<file path="config.mk">
export PLATFORM = asap7
export DESIGN_NAME = elevator_controller_flat
export DESIGN_NICKNAME = d
export VERILOG_FILES = /design/src/rtl/elevator_controller_pkg.sv /design/src/rtl/elevator_controller_if.sv /design/src/rtl/elevator_controller_scan.sv /design/src/rtl/elevator_controller.sv /design/src/flat_wrapper.sv
export SDC_FILE = /design/constraint.sdc
export NUM_CORES = 1
export LEC_CHECK = 0
export BUFFER_PORTS_ARGS = -buffer_cell BUFx2_ASAP7_75t_R
export CAP_MARGIN = 20
export CELL_PAD_IN_SITES_DETAIL_PLACEMENT = 0
export CELL_PAD_IN_SITES_GLOBAL_PLACEMENT = 2
export CORE_AREA = 1 1 8.3 8.5
export CORNER = BC
export CTS_CLUSTER_SIZE = 25
export DETAILED_ROUTE_END_ITERATION = 12
export DIE_AREA = 0 0 9.3 9.5
export PLACE_DENSITY_LB_ADDON = 0.1
export SKIP_LAST_GASP = 1
export SYNTH_ARGS = -nofsm -noshare
export SYNTH_HDL_FRONTEND = slang
export SYNTH_SLANG_ARGS = --single-unit
export TNS_END_PERCENT = 50
</file>
<file path="constraint.sdc">
# times in ps, capacitances in fF
create_clock -name clk -period 200 [get_ports clk]
set_input_delay 40 -clock clk [delete_from_list [all_inputs] [get_ports clk]]
set_output_delay 40 -clock clk [all_outputs]
set_load 2 [all_outputs]
</file>
<file path="src/rtl/elevator_controller_pkg.sv">
// Shared types for the elevator controller: FSM states and direction encoding.
package elevator_pkg;

    typedef enum logic [1:0] {
        IDLE      = 2'd0,
        MOVING    = 2'd1,
        DOOR_OPEN = 2'd2
    } state_t;

    localparam logic DIR_UP   = 1'b1;
    localparam logic DIR_DOWN = 1'b0;

endpackage

</file>
<file path="src/rtl/elevator_controller_if.sv">
// Request-mask / car-status bundle between request_handler and elevator_controller.
// ELEVATOR_ESTOP_EN adds the emergency_stop input to the bundle.
interface elevator_if #(
  parameter int NUM_FLOORS  = 10,
  parameter int FLOOR_WIDTH = 4
);
  logic [NUM_FLOORS-1:0]  floor_requests;
  logic [FLOOR_WIDTH-1:0] current_floor;
  logic                   clear_current_request;
  logic                   direction;
  logic                   moving;
  logic                   door_open;
`ifdef ELEVATOR_ESTOP_EN
  logic                   emergency_stop;
`endif

  // master is the car controller, slave is the request side feeding it
  modport master (
    input  floor_requests,
`ifdef ELEVATOR_ESTOP_EN
    input  emergency_stop,
`endif
    output current_floor, clear_current_request, direction, moving, door_open
  );

  modport slave (
    output floor_requests,
`ifdef ELEVATOR_ESTOP_EN
    output emergency_stop,
`endif
    input  current_floor, clear_current_request, direction, moving, door_open
  );
endinterface

</file>
<file path="src/rtl/elevator_controller_scan.sv">
// Combinational split of the request mask around the car: request here, any above, any below.
module floor_request_scan #(
  parameter int NUM_FLOORS  = 10,
  parameter int FLOOR_WIDTH = 4
) (
  input  logic [NUM_FLOORS-1:0]  floor_requests,
  input  logic [FLOOR_WIDTH-1:0] current_floor,
  output logic                   here,
  output logic                   above,
  output logic                   below
);
  always_comb begin
    here  = 1'b0;
    above = 1'b0;
    below = 1'b0;
    for (int i = 0; i < NUM_FLOORS; i++) begin
      if (i == int'(current_floor))
        here = floor_requests[i];
      else if (i > int'(current_floor))
        above = above | floor_requests[i];
      else
        below = below | floor_requests[i];
    end
  end
endmodule

</file>
<file path="src/rtl/elevator_controller.sv">
// SCAN car controller: steps one floor per TRAVEL_CYCLES, holds the door for DOOR_CYCLES.
// ELEVATOR_ESTOP_EN adds emergency_stop, which freezes whichever counter is running.
module elevator_controller
  import elevator_pkg::*;
#(
  parameter int NUM_FLOORS    = 10,
  parameter int FLOOR_WIDTH   = 4,
  parameter int TRAVEL_CYCLES = 8,
  parameter int DOOR_CYCLES   = 16
) (
  input  logic       clk,
  input  logic       reset_n,
  elevator_if.master bus
);
  localparam int TW = (TRAVEL_CYCLES > 1) ? $clog2(TRAVEL_CYCLES) : 1;
  localparam int DW = (DOOR_CYCLES > 1) ? $clog2(DOOR_CYCLES) : 1;
  localparam logic [TW-1:0] TRAVEL_LAST = TW'(TRAVEL_CYCLES - 1);
  localparam logic [DW-1:0] DOOR_LAST   = DW'(DOOR_CYCLES - 1);

  state_t                 state;
  logic [FLOOR_WIDTH-1:0] floor_q;
  logic [TW-1:0]          travel_cnt;
  logic [DW-1:0]          door_cnt;
  logic                   dir_q, moving_q, door_q, clear_q;
  logic                   here, above, below, ahead, behind;
  logic                   hold;

`ifdef ELEVATOR_ESTOP_EN
  assign hold = bus.emergency_stop;
`else
  assign hold = 1'b0;
`endif

  floor_request_scan #(
    .NUM_FLOORS  (NUM_FLOORS),
    .FLOOR_WIDTH (FLOOR_WIDTH)
  ) u_scan (
    .floor_requests (bus.floor_requests),
    .current_floor  (floor_q),
    .here           (here),
    .above          (above),
    .below          (below)
  );

  assign ahead  = (dir_q == DIR_UP) ? above : below;
  assign behind = (dir_q == DIR_UP) ? below : above;

  always_ff @(posedge clk or negedge reset_n) begin
    if (!reset_n) begin
      state      <= IDLE;
      floor_q    <= '0;
      dir_q      <= DIR_UP;
      travel_cnt <= '0;
      door_cnt   <= '0;
      moving_q   <= 1'b0;
      door_q     <= 1'b0;
      clear_q    <= 1'b0;
    end else begin
      case (state)
        IDLE: begin
          if (!hold) begin
            if (here) begin
              state   <= DOOR_OPEN;
              door_q  <= 1'b1;
              clear_q <= 1'b1;
            end else if (ahead) begin
              state    <= MOVING;
              moving_q <= 1'b1;
            end else if (behind) begin
              // reversal is the only place the direction preference changes
              dir_q    <= ~dir_q;
              state    <= MOVING;
              moving_q <= 1'b1;
            end
          end
        end
        MOVING: begin
          if (hold) begin
            moving_q <= 1'b0;
          end else if (travel_cnt == TRAVEL_LAST) begin
            travel_cnt <= '0;
            floor_q    <= (dir_q == DIR_UP) ? floor_q + FLOOR_WIDTH'(1)
                                            : floor_q - FLOOR_WIDTH'(1);
            state      <= IDLE;
            moving_q   <= 1'b0;
          end else begin
            travel_cnt <= travel_cnt + TW'(1);
            moving_q   <= 1'b1;
          end
        end
        DOOR_OPEN: begin
          if (!hold) begin
            if (door_cnt == DOOR_LAST) begin
              door_cnt <= '0;
              state    <= IDLE;
              door_q   <= 1'b0;
              clear_q  <= 1'b0;
            end else begin
              door_cnt <= door_cnt + DW'(1);
            end
          end
        end
        default: begin
          state    <= IDLE;
          moving_q <= 1'b0;
          door_q   <= 1'b0;
          clear_q  <= 1'b0;
        end
      endcase
    end
  end

  assign bus.current_floor         = floor_q;
  assign bus.direction             = dir_q;
  assign bus.moving                = moving_q;
  assign bus.door_open             = door_q;
  assign bus.clear_current_request = clear_q;
endmodule
</file>
<file path="src/flat_wrapper.sv">
// flat-port wrapper written by rule: the top's interface ports become plain ports
module elevator_controller_flat import elevator_pkg::*;
#(
  parameter int NUM_FLOORS    = 10,
  parameter int FLOOR_WIDTH   = 4,
  parameter int TRAVEL_CYCLES = 8,
  parameter int DOOR_CYCLES   = 16
)
  (clk, reset_n, bus_floor_requests, bus_current_floor, bus_clear_current_request, bus_direction, bus_moving, bus_door_open);
  elevator_if #(.NUM_FLOORS(NUM_FLOORS), .FLOOR_WIDTH(FLOOR_WIDTH)) bus_i ();
  input  logic clk;
  input  logic reset_n;
  input wire logic [$bits(bus_i.floor_requests)-1:0] bus_floor_requests;
  output wire logic [$bits(bus_i.current_floor)-1:0] bus_current_floor;
  output wire logic [$bits(bus_i.clear_current_request)-1:0] bus_clear_current_request;
  output wire logic [$bits(bus_i.direction)-1:0] bus_direction;
  output wire logic [$bits(bus_i.moving)-1:0] bus_moving;
  output wire logic [$bits(bus_i.door_open)-1:0] bus_door_open;
  assign bus_i.floor_requests = bus_floor_requests;
  assign bus_current_floor = bus_i.current_floor;
  assign bus_clear_current_request = bus_i.clear_current_request;
  assign bus_direction = bus_i.direction;
  assign bus_moving = bus_i.moving;
  assign bus_door_open = bus_i.door_open;
  elevator_controller #(.NUM_FLOORS(NUM_FLOORS), .FLOOR_WIDTH(FLOOR_WIDTH), .TRAVEL_CYCLES(TRAVEL_CYCLES), .DOOR_CYCLES(DOOR_CYCLES)) u_core (.clk(clk), .reset_n(reset_n), .bus(bus_i));
endmodule
</file>
==> results of run 1 <==
## critical path: stages (launching register included)
cell and delay (ps):
DFFASRHQNx1 45, BUFx6f 17, INVx2 11, OR4x1 26
OA211x2 27, OR3x1 26, OR3x1 23, AO32x1 22
## logic make-up after synthesis
logic type	count (synthesis)	share of synthesized area
xor gates and xnor gates	10	0.0930
buffers and inverters	16	0.0651
other	1	0.00254
DFF	16	0.352
and+or+nand+nor	50	0.274
AOI/OAI and AO/OA	32	0.214
## what timing repair did
action / 4_1_cts / 5_1_grt
setup endpoints to repair: 4 / 4
setup buffers: 2 / 0
gates resized for setup: 1 / 0
pin swaps: 3 / 0
## per-layer routing
| metal | share of wire | wire length [um] |
|---|---|---|
| M6 | 0 | 0 |
| M7 | 0 | 0 |
| M3 | 0.49 | 169 |
| M2 | 0.41 | 143 |
| M4 | 0.063 | 22 |
| M5 | 0.037 | 13 |
## report_power, final
part	switching, uW	leakage (uW)	internal [uW]	total (uW)
combinational	246	0.0115	300	546
sequential	46.2	0.00187	196	242
clock	39.3	0.000283	42.7	82.0
## metrics by stage
| step | util | setup slack, ps |
|---|---|---|
| 2_1_floorplan | - | -0.141 |
| 3_3_place_gp | 0.417 | -3.02 |
| 3_5_place_dp | 0.417 | -2.24 |
| 4_1_cts | 0.428 | -0.946 |
| 5_1_grt | 0.428 | -6.97 |
| 6_report | 0.428 | -2.59 |
## flip-flops by register name, summed over array words and instances, names as in the netlist
signal                    cells
u_core.bus.door_open          1
u_core.bus.current_floor      4
u_core.state                  2
u_core.bus.direction          1
u_core.bus.moving             1
u_core.door_cnt               4
u_core.travel_cnt             3
## path summary, 6_finish.rpt
check	endpoint	slack (ps)	depth (start not counted)
worst max register to register	u_core.state[0]	-3	7
worst max-delay path	u_core.state[0]	-3	7
max in group asynchronous	u_core.bus.direction	161	1
worst min register to register	u_core.bus.door_open	51	2
worst min-delay path	u_core.bus.current_floor[3]	9	1
min in group clk	u_core.bus.direction	46	4
## synthesized netlist by cell type, types with 4 or more instances
library cell and number:
AND3x1 6, NAND2x1 8, INVx2 4, XNOR2x2 5
OR3x1 11, NOR2x1 4, XOR2x2 5, AO32x1 4
AO21x1 12, OA211x2 4, AND2x2 8, DFFASRHQNx1 16
BUFx2 4, INVx1 5
## placed cells by master (no fill, tap or decap), drive strengths merged, types with 6 or more instances in the layout
cell / count
AND2: 9
AND3: 6
AO21: 12
BUF: 42
DFFASRHQN: 16
INV: 9
NAND2: 8
OR3: 11
TIEHI: 16
## final cells by class
cell class	count	area, um2
flip-flops and latches	16	6.07
clock buffers	4	0.394
multi-input cells	92	10.1
well taps	54	1.57
repair buffers	38	3.31
fillers	302	30.2
inverters	9	0.452
tie cells	16	0.700
==> out/qor.txt, run 1 <==
Final WS setup -> -2.59 ps
Violation count after the first detailed-route iteration -> 23
Largest net degree at the start of global routing -> 17
Clock Pin Slew Worst Setup and Hold Paths -> 22 ps
Yosys reg bits -> 16
Starting Density -> 0.327
Cell Rows -> 27
Yosys top cell by area -> DFFASRHQNx1
Prevailing post-synth register cell -> DFFASRHQNx1
Run status -> complete, but fails checks
Final min period -> 203 ps
Die H -> 9.50 um
Data arrival, critical path -> 231 ps
Max_slew headroom -> 0.824
Setup Skew -> 2.80 ps
Worst reg2reg startpoint -> u_core.bus.current_floor[1]
Drt total wl -> 348 um
Measured slew at the worst slew-check pin -> 56.2 ps
PwrDens -> 38600 nW/um2
Proportion of layout cells with a drive suffix above 1 -> 0.469
CP Launch Point -> u_core.bus.current_floor[1]
Maximum VDD drop -> 5120 uV
DIE WIDTH -> 9.30 um
Sequential element share of the synthesized area -> 0.352
Placed inst area -> 22.0 um2
CP startpoint kind -> flip-flop
Leakage -> 0.0137 uW
Crit. End Element -> flip-flop
Setup violations, final -> 3
Final Power -> 870 uW
Tightest Hold Check Type -> in -> async
Busiest grt layer -> M2
Vias -> 1343
Drt first pass iters -> 3
M4 Use GR -> 0.0170
CP Data Required Time -> 229 ps
Max Cap Viol -> 0
Async SR Flop Fraction -> 1.00
Avg Inst Size Synth -> 0.138 um2
Fin Hold WS -> 8.80 ps
Io pins -> 20
PortBufs -> 19
Die area -> 88.4 um2
H-tree levels -> 1
GR Util All Layers -> 0.0517
Count of final hold-check violations -> 0
Post-synth cell types -> 31
Core area -> 52.8 um2
Average wire per standard cell -> 1.52 um
Failing checks -> setup timing
RSZ-0062 raised after global routing -> yes
Detailed placement HPWL -> 278 um
WS Path Type -> reg -> reg
Root buf cell -> BUFx2
Dpl cells -> 223
Cells after Synth -> 125
Design area -> 22.6 um2
Via density -> 5.86
Placer congestion estimate -> 0.534
Synth top area cells -> DFFASRHQNx1 35%, AO21x1 6.1%, OR3x1 5.6%
# DRC -> 0
Global-route wire length before repair -> 584 um
Share of the synthesized area in the top cell type -> 0.352
P&R area growth vs syn -> 30.9%
Setup TNS -> -3.94 ps
Final period util -> 1.01
Netlist Area Pre-Place -> 17.2 um2
Max Slew Vio Count -> 0
Vias in the first global route -> 1278
Fmax -> 4940 MHz
TritonCTS clock tree -> done
Total CTS buffers -> 3
M3 Use GR -> 0.104
Skew-Pair Late Insertion Delay -> 33 ps
Diodes inserted -> 0
Synth warn -> 1
Clock sinks -> 16
Antenna-violating nets left -> 0
CTS Buffer Depth -> 2
Cell Count, Final, Fillers Out -> 229
Total gr overflow -> 0
Hold_buf cts -> 0
GR Util M2 -> 0.113
Nets -> 188
CP Max Fanout -> 10
Power figures use the tool's default switching activity.
==> run 2: changes to the inputs <==
Settings changed: CORE_AREA 1 1 8.3 8.5 to 1 1 8.7 8.9, DIE_AREA 0 0 9.3 9.5 to 0 0 9.7 9.9.
==> run 2 against run 1 <==
Effect of this change:
- the run still ends with setup timing unresolved
- design area rose by 0.52%
- non-clock buffer count rose by 1
- first-iteration DRC count rose by 87%
- global-route usage fell by 0.29 points
- register-to-register slack got worse by 3 ps
- clock power rose by 0.7%
- utilization fell by 3.7 points
- sequential share of layout area fell by 0.14 points
- critical path type unchanged
==> out/qor.txt, run 2 (synthesized netlist as in run 1, its figures left out) <==
Data arrival, critical path -> 236 ps
Cell Rows -> 28
Placed inst area -> 21.9 um2
P&R area growth vs syn -> 31.5%
Die area -> 96.0 um2
CP startpoint kind -> flip-flop
Clock Pin Slew Worst Setup and Hold Paths -> 22 ps
RSZ-0062 raised after global routing -> yes
Measured slew at the worst slew-check pin -> 54.4 ps
Antenna-violating nets left -> 0
Tightest Hold Check Type -> in -> async
# DRC -> 0
Most frequent cells in the layout -> 22 x BUFx2, 16 x BUFx3, 16 x DFFASRHQNx1, 16 x TIEHIx1, 12 x AO21x1
Average wire per standard cell -> 1.61 um
Worst R2R Path Depth -> 7
Most frequent CP cell -> OR3x1
Detailed placement HPWL -> 305 um
Vias -> 1344
Drt first pass iters -> 3
Skew-Pair Late Insertion Delay -> 33 ps
Resized Gates After CTS -> 0
Max Cap Viol -> 0
CTS Buffer Depth -> 2
Total gr overflow -> 0
Failing checks -> setup timing
Die H -> 9.90 um
PwrDens -> 38400 nW/um2
Clk pwr share -> 0.095
Crit-path cells -> BUFx6f > INVx2 > OR4x1 > OA211x2 > OR3x1 > OR3x1 > AO32x1
Leakage -> 0.0139 uW
Starting Density -> 0.298
Fill count -> 313
Final WS setup -> -5.49 ps
Proportion of layout cells with a drive suffix above 1 -> 0.472
Hold_buf cts -> 0
Final min period -> 205 ps
WS Path Type -> reg -> reg
Fin util -> 0.391
H-tree levels -> 1
Global-route wire length before repair -> 610 um
CP Launch Point -> u_core.bus.current_floor[1]
Setup slack, reg-to-reg -> -5 ps
Int Pwr -> 536 uW
CP Max Fanout -> 9
Setup Skew -> 2.95 ps
Placer congestion estimate -> 0.528
Design area -> 22.7 um2
Largest net degree at the start of global routing -> 17
CP Data Required Time -> 231 ps
DIE WIDTH -> 9.70 um
Worst reg2reg startpoint -> u_core.bus.current_floor[1]
Fmax -> 4870 MHz
Vias in the first global route -> 1245
Final period util -> 1.03
Crit. End Element -> flip-flop
Max Slew Vio Count -> 0
PortBufs -> 19
Count of final hold-check violations -> 0
GR Util All Layers -> 0.0488
Gate power share -> 0.629
Most common cell after layout, fill and taps aside -> BUFx2
Core area -> 58.0 um2
Violation count after the first detailed-route iteration -> 43
Maximum VDD drop -> 5110 uV
Slowest-stage cell, CP -> DFFASRHQNx1
Root buf cell -> BUFx2
Max_slew headroom -> 0.830
FF-to-FF End -> u_core.state[0]
Clock sinks -> 16
Fin Hold WS -> 9.94 ps
Reg power frac -> 0.276
Via density -> 5.79
Switching pwr -> 334 uW
Drt total wl -> 374 um
Nets -> 189
Crit-path max cell delay -> 47 ps
Diodes inserted -> 0
Final Power -> 871 uW
Sw Ratio -> 0.384
Io pins -> 20
Setup violations, final -> 3
TritonCTS clock tree -> done
Run status -> complete, but fails checks
Total CTS buffers -> 3
## run 2: cell count changes in the layout (fill, tap and decap cells not counted)
cell,change
BUFx3,+2
BUFx4f,-1
## run 2: power by group through the flow
stage | combinational [uW] | clock (uW) | sequential [uW]
2_1_floorplan | 423 | 0 | 244
3_3_place_gp | 532 | 0 | 244
3_5_place_dp | 531 | 0 | 246
4_1_cts | 533 | 84.5 | 241
5_1_grt | 573 | 87.6 | 244
6_report | 547 | 82.6 | 241
## run 2: cell type report
type,count,area (um2),share of cell area
flip-flops and latches,16,6.07,0.267
multi-input cells,92,10.1,0.444
tie cells,16,0.700,0.0308
clock buffers,4,0.394,0.0174
inverters,9,0.452,0.0199
repair buffers,39,3.37,0.148
well taps,56,1.63,0.0720
## run 2: how the worst max path moves through the flow
stage                           end  slack [ps]  cells past startpoint
6_report            u_core.state[0]          -5                      7
5_1_grt             u_core.state[0]         -12                      7
3_3_place_gp   u_core.bus.direction          -3                      7
3_5_place_dp        u_core.state[0]          -5                      7
2_1_floorplan  u_core.bus.direction        -0.1                      6
4_1_cts             u_core.state[0]          -6                      7
## run 2: critical path, delay by kind of cell, from the launching register on
kind / cells / cell delay [ps]
DFF: 1 / 47
and+or+nand+nor: 3 / 76
AOI/OAI and AO/OA: 2 / 49
buffers and inverters: 2 / 29
## run 2: timing repair
item	4_1_cts	5_1_grt
setup buffers	0	4
pin swaps	2	0
endpoints found under the setup margin	4	5
## run 2: layer usage
layer / GRT usage / vias up / wire, um
M6: 0 / 0 / 0
M3: 0.0891 / 55 / 170
M1: - / 528 / -
M5: 0.0141 / 0 / 18
M2: 0.120 / 744 / 166
M7: 0 / - / 0
M4: 0.0145 / 17 / 18
## run 2: through the flow
stage          std cells  setup WS [ps]  TNS, ps
6_report             232          -5.49    -12.0
5_1_grt              232          -11.8    -35.6
3_3_place_gp         224          -3.04    -6.64
2_1_floorplan        140         -0.141   -0.141
4_1_cts              228          -5.65    -12.9
3_5_place_dp         224          -4.54    -8.62
==> run 3: changes to the inputs <==
Clock period 200 ps to 250 ps, I/O delays scaled along.
==> run 3 against run 2 <==
Effect of this change:
- the flow now finishes without violations
- first-iteration DRC count shrank 2.3%
- non-clock buffer count decreased by 16
- sequential power decreased by 12%
- clock skew shrank 0.66 ps
- combinational power decreased by 35%
- design area decreased by 8.2%
- sequential cell count stayed put
- wire length decreased by 5.6%
- clock power fell by 45%
- power shrank 30%
- maximum frequency is 9.3% lower
- critical path depth fell by 1
==> out/qor.txt, run 3 (synthesized netlist as in run 1, its figures left out) <==
Run status -> finished clean
Drt total wl -> 353 um
Largest net degree at the start of global routing -> 17
TritonCTS clock tree -> done
Cell Count, Final, Fillers Out -> 215
GR Util All Layers -> 0.0463
Hold_buf cts -> 0
Top layer in use -> M5
# DRC -> 0
Worst R2R Path Depth -> 6
DIE WIDTH -> 9.70 um
Via density -> 6.01
Diodes inserted -> 0
Slowest-stage cell, CP -> DFFASRHQNx1
CP Data Required Time -> 279 ps
Clock Pin Slew Worst Setup and Hold Paths -> 19 ps
Data arrival, critical path -> 255 ps
Detailed placement HPWL -> 275 um
FF-to-FF End -> u_core.bus.direction
Crit-path leading delay family -> simple AND/OR/NAND/NOR gates
PortBufs -> 19
Max Cap Viol -> 0
CTS Buffer Depth -> 2
PwrDens -> 29500 nW/um2
H-tree levels -> 1
Die H -> 9.90 um
Final min period -> 227 ps
Starting Density -> 0.298
Length of routed wiring on M2 -> 158 um
Cell Rows -> 28
P&R area growth vs syn -> 20.7%
WS Path Type -> reg -> reg
Vias -> 1293
Violation count after the first detailed-route iteration -> 42
Measured slew at the worst slew-check pin -> 73.1 ps
WL M3 -> 158 um
Resized Gates After CTS -> 0
Global-route wire length before repair -> 575 um
Total gr overflow -> 0
Setup violations, final -> 0
Final period util -> 0.906
Maximum VDD drop -> 3870 uV
Placer congestion estimate -> 0.551
Clock sinks -> 16
Crit-path cells -> OR2x2 > NOR2x1 > AO32x1 > OR5x1 > OR3x1 > AO22x2
Count of final hold-check violations -> 0
Max_slew headroom -> 0.772
RSZ-0062 raised after global routing -> no
Average wire per standard cell -> 1.64 um
Fmax -> 4410 MHz
Setup TNS -> 0 ps
Total CTS buffers -> 3
Io pins -> 20
# Post-CTS Setup Buffers -> 0
Setup slack, reg-to-reg -> 23 ps
Root buf cell -> BUFx2
Die area -> 96.0 um2
Fill count -> 289
Max Slew Vio Count -> 0
Most frequent cells in the layout -> 22 x BUFx2, 16 x DFFASRHQNx1, 16 x TIEHIx1
Proportion of layout cells with a drive suffix above 1 -> 0.415
Nets -> 173
Antenna-violating nets left -> 0
CP startpoint kind -> flip-flop
Stages on the worst setup path -> 6
Crit. End Element -> flip-flop
M4 WL post-DR -> 21 um
Core area -> 58.0 um2
Dpl cells -> 212
Skew-Pair Late Insertion Delay -> 32 ps
Worst reg2reg startpoint -> u_core.bus.current_floor[1]
Leakage -> 0.0115 uW
Most common cell after layout, fill and taps aside -> BUFx2
Crit path buf inv count -> 0
Fin util -> 0.359
Crit-path max cell delay -> 72 ps
Tightest Hold Check Type -> in -> async
Drt first pass iters -> 3
Vias in the first global route -> 1192
Setup Skew -> 2.29 ps
CP Max Fanout -> 12
==> run 3: changes by cell type in the layout (fill, tap and decap cells not counted), sizes merged <==
cell	change
BUF	-17
==> run 3: worst max path at each step <==
| stage | from | endpoint |
|---|---|---|
| detailed placement | u_core.bus.current_floor[1] | u_core.bus.direction |
| floorplan | u_core.bus.current_floor[1] | u_core.bus.direction |
| CTS | u_core.bus.current_floor[1] | u_core.bus.direction |
| global placement | u_core.bus.current_floor[1] | u_core.bus.direction |
| global route | u_core.bus.current_floor[1] | u_core.bus.direction |
| finish | u_core.bus.current_floor[1] | u_core.bus.direction |
==> run 3: report_power, final <==
group | internal, uW | leakage [uW] | switching, uW | total [uW]
clock network | 16.4 | 0.000130 | 28.9 | 45.3
registers | 157 | 0.00187 | 56.4 | 213
logic | 191 | 0.00947 | 163 | 355
==> run 3: layout make-up <==
cell class | count | area [um2] | share of cell area
Clock buffer | 3 | 0.219 | 0.0105
Inverter | 9 | 0.452 | 0.0217
Multi-Input combinational cell | 92 | 10.0 | 0.481
Sequential cell | 16 | 6.07 | 0.291
Tap cell | 56 | 1.63 | 0.0784
Tie cell | 16 | 0.700 | 0.0336
Timing Repair Buffer | 23 | 1.74 | 0.0833
==> run 3: metrics by stage <==
stage	instance area, um2	hold WS, ps	setup slack [ps]	power (uW)
floorplan	17.9	24.2	49.5	532
global placement	20.6	49.7	30.2	573
detailed placement	20.6	50.0	27.4	572
CTS	20.8	22.1	24.2	618
global route	20.8	22.2	19.5	638
finish	20.8	20.6	23.4	613
==> run 3: worst reg2reg max path: cells and delay by family (launching register included) <==
kind,cells,stage delay [ps]
and+or+nand+nor,4,106
DFF,1,72
AOI/OAI and AO/OA,2,47
==> run 3: metal layers <==
metal / vias to the layer above / track usage
M1: 495 / -
M2: 723 / 0.116
M3: 58 / 0.0807
M4: 17 / 0.0165
M5: 0 / 0.0136
M6: 0 / 0
M7: - / 0
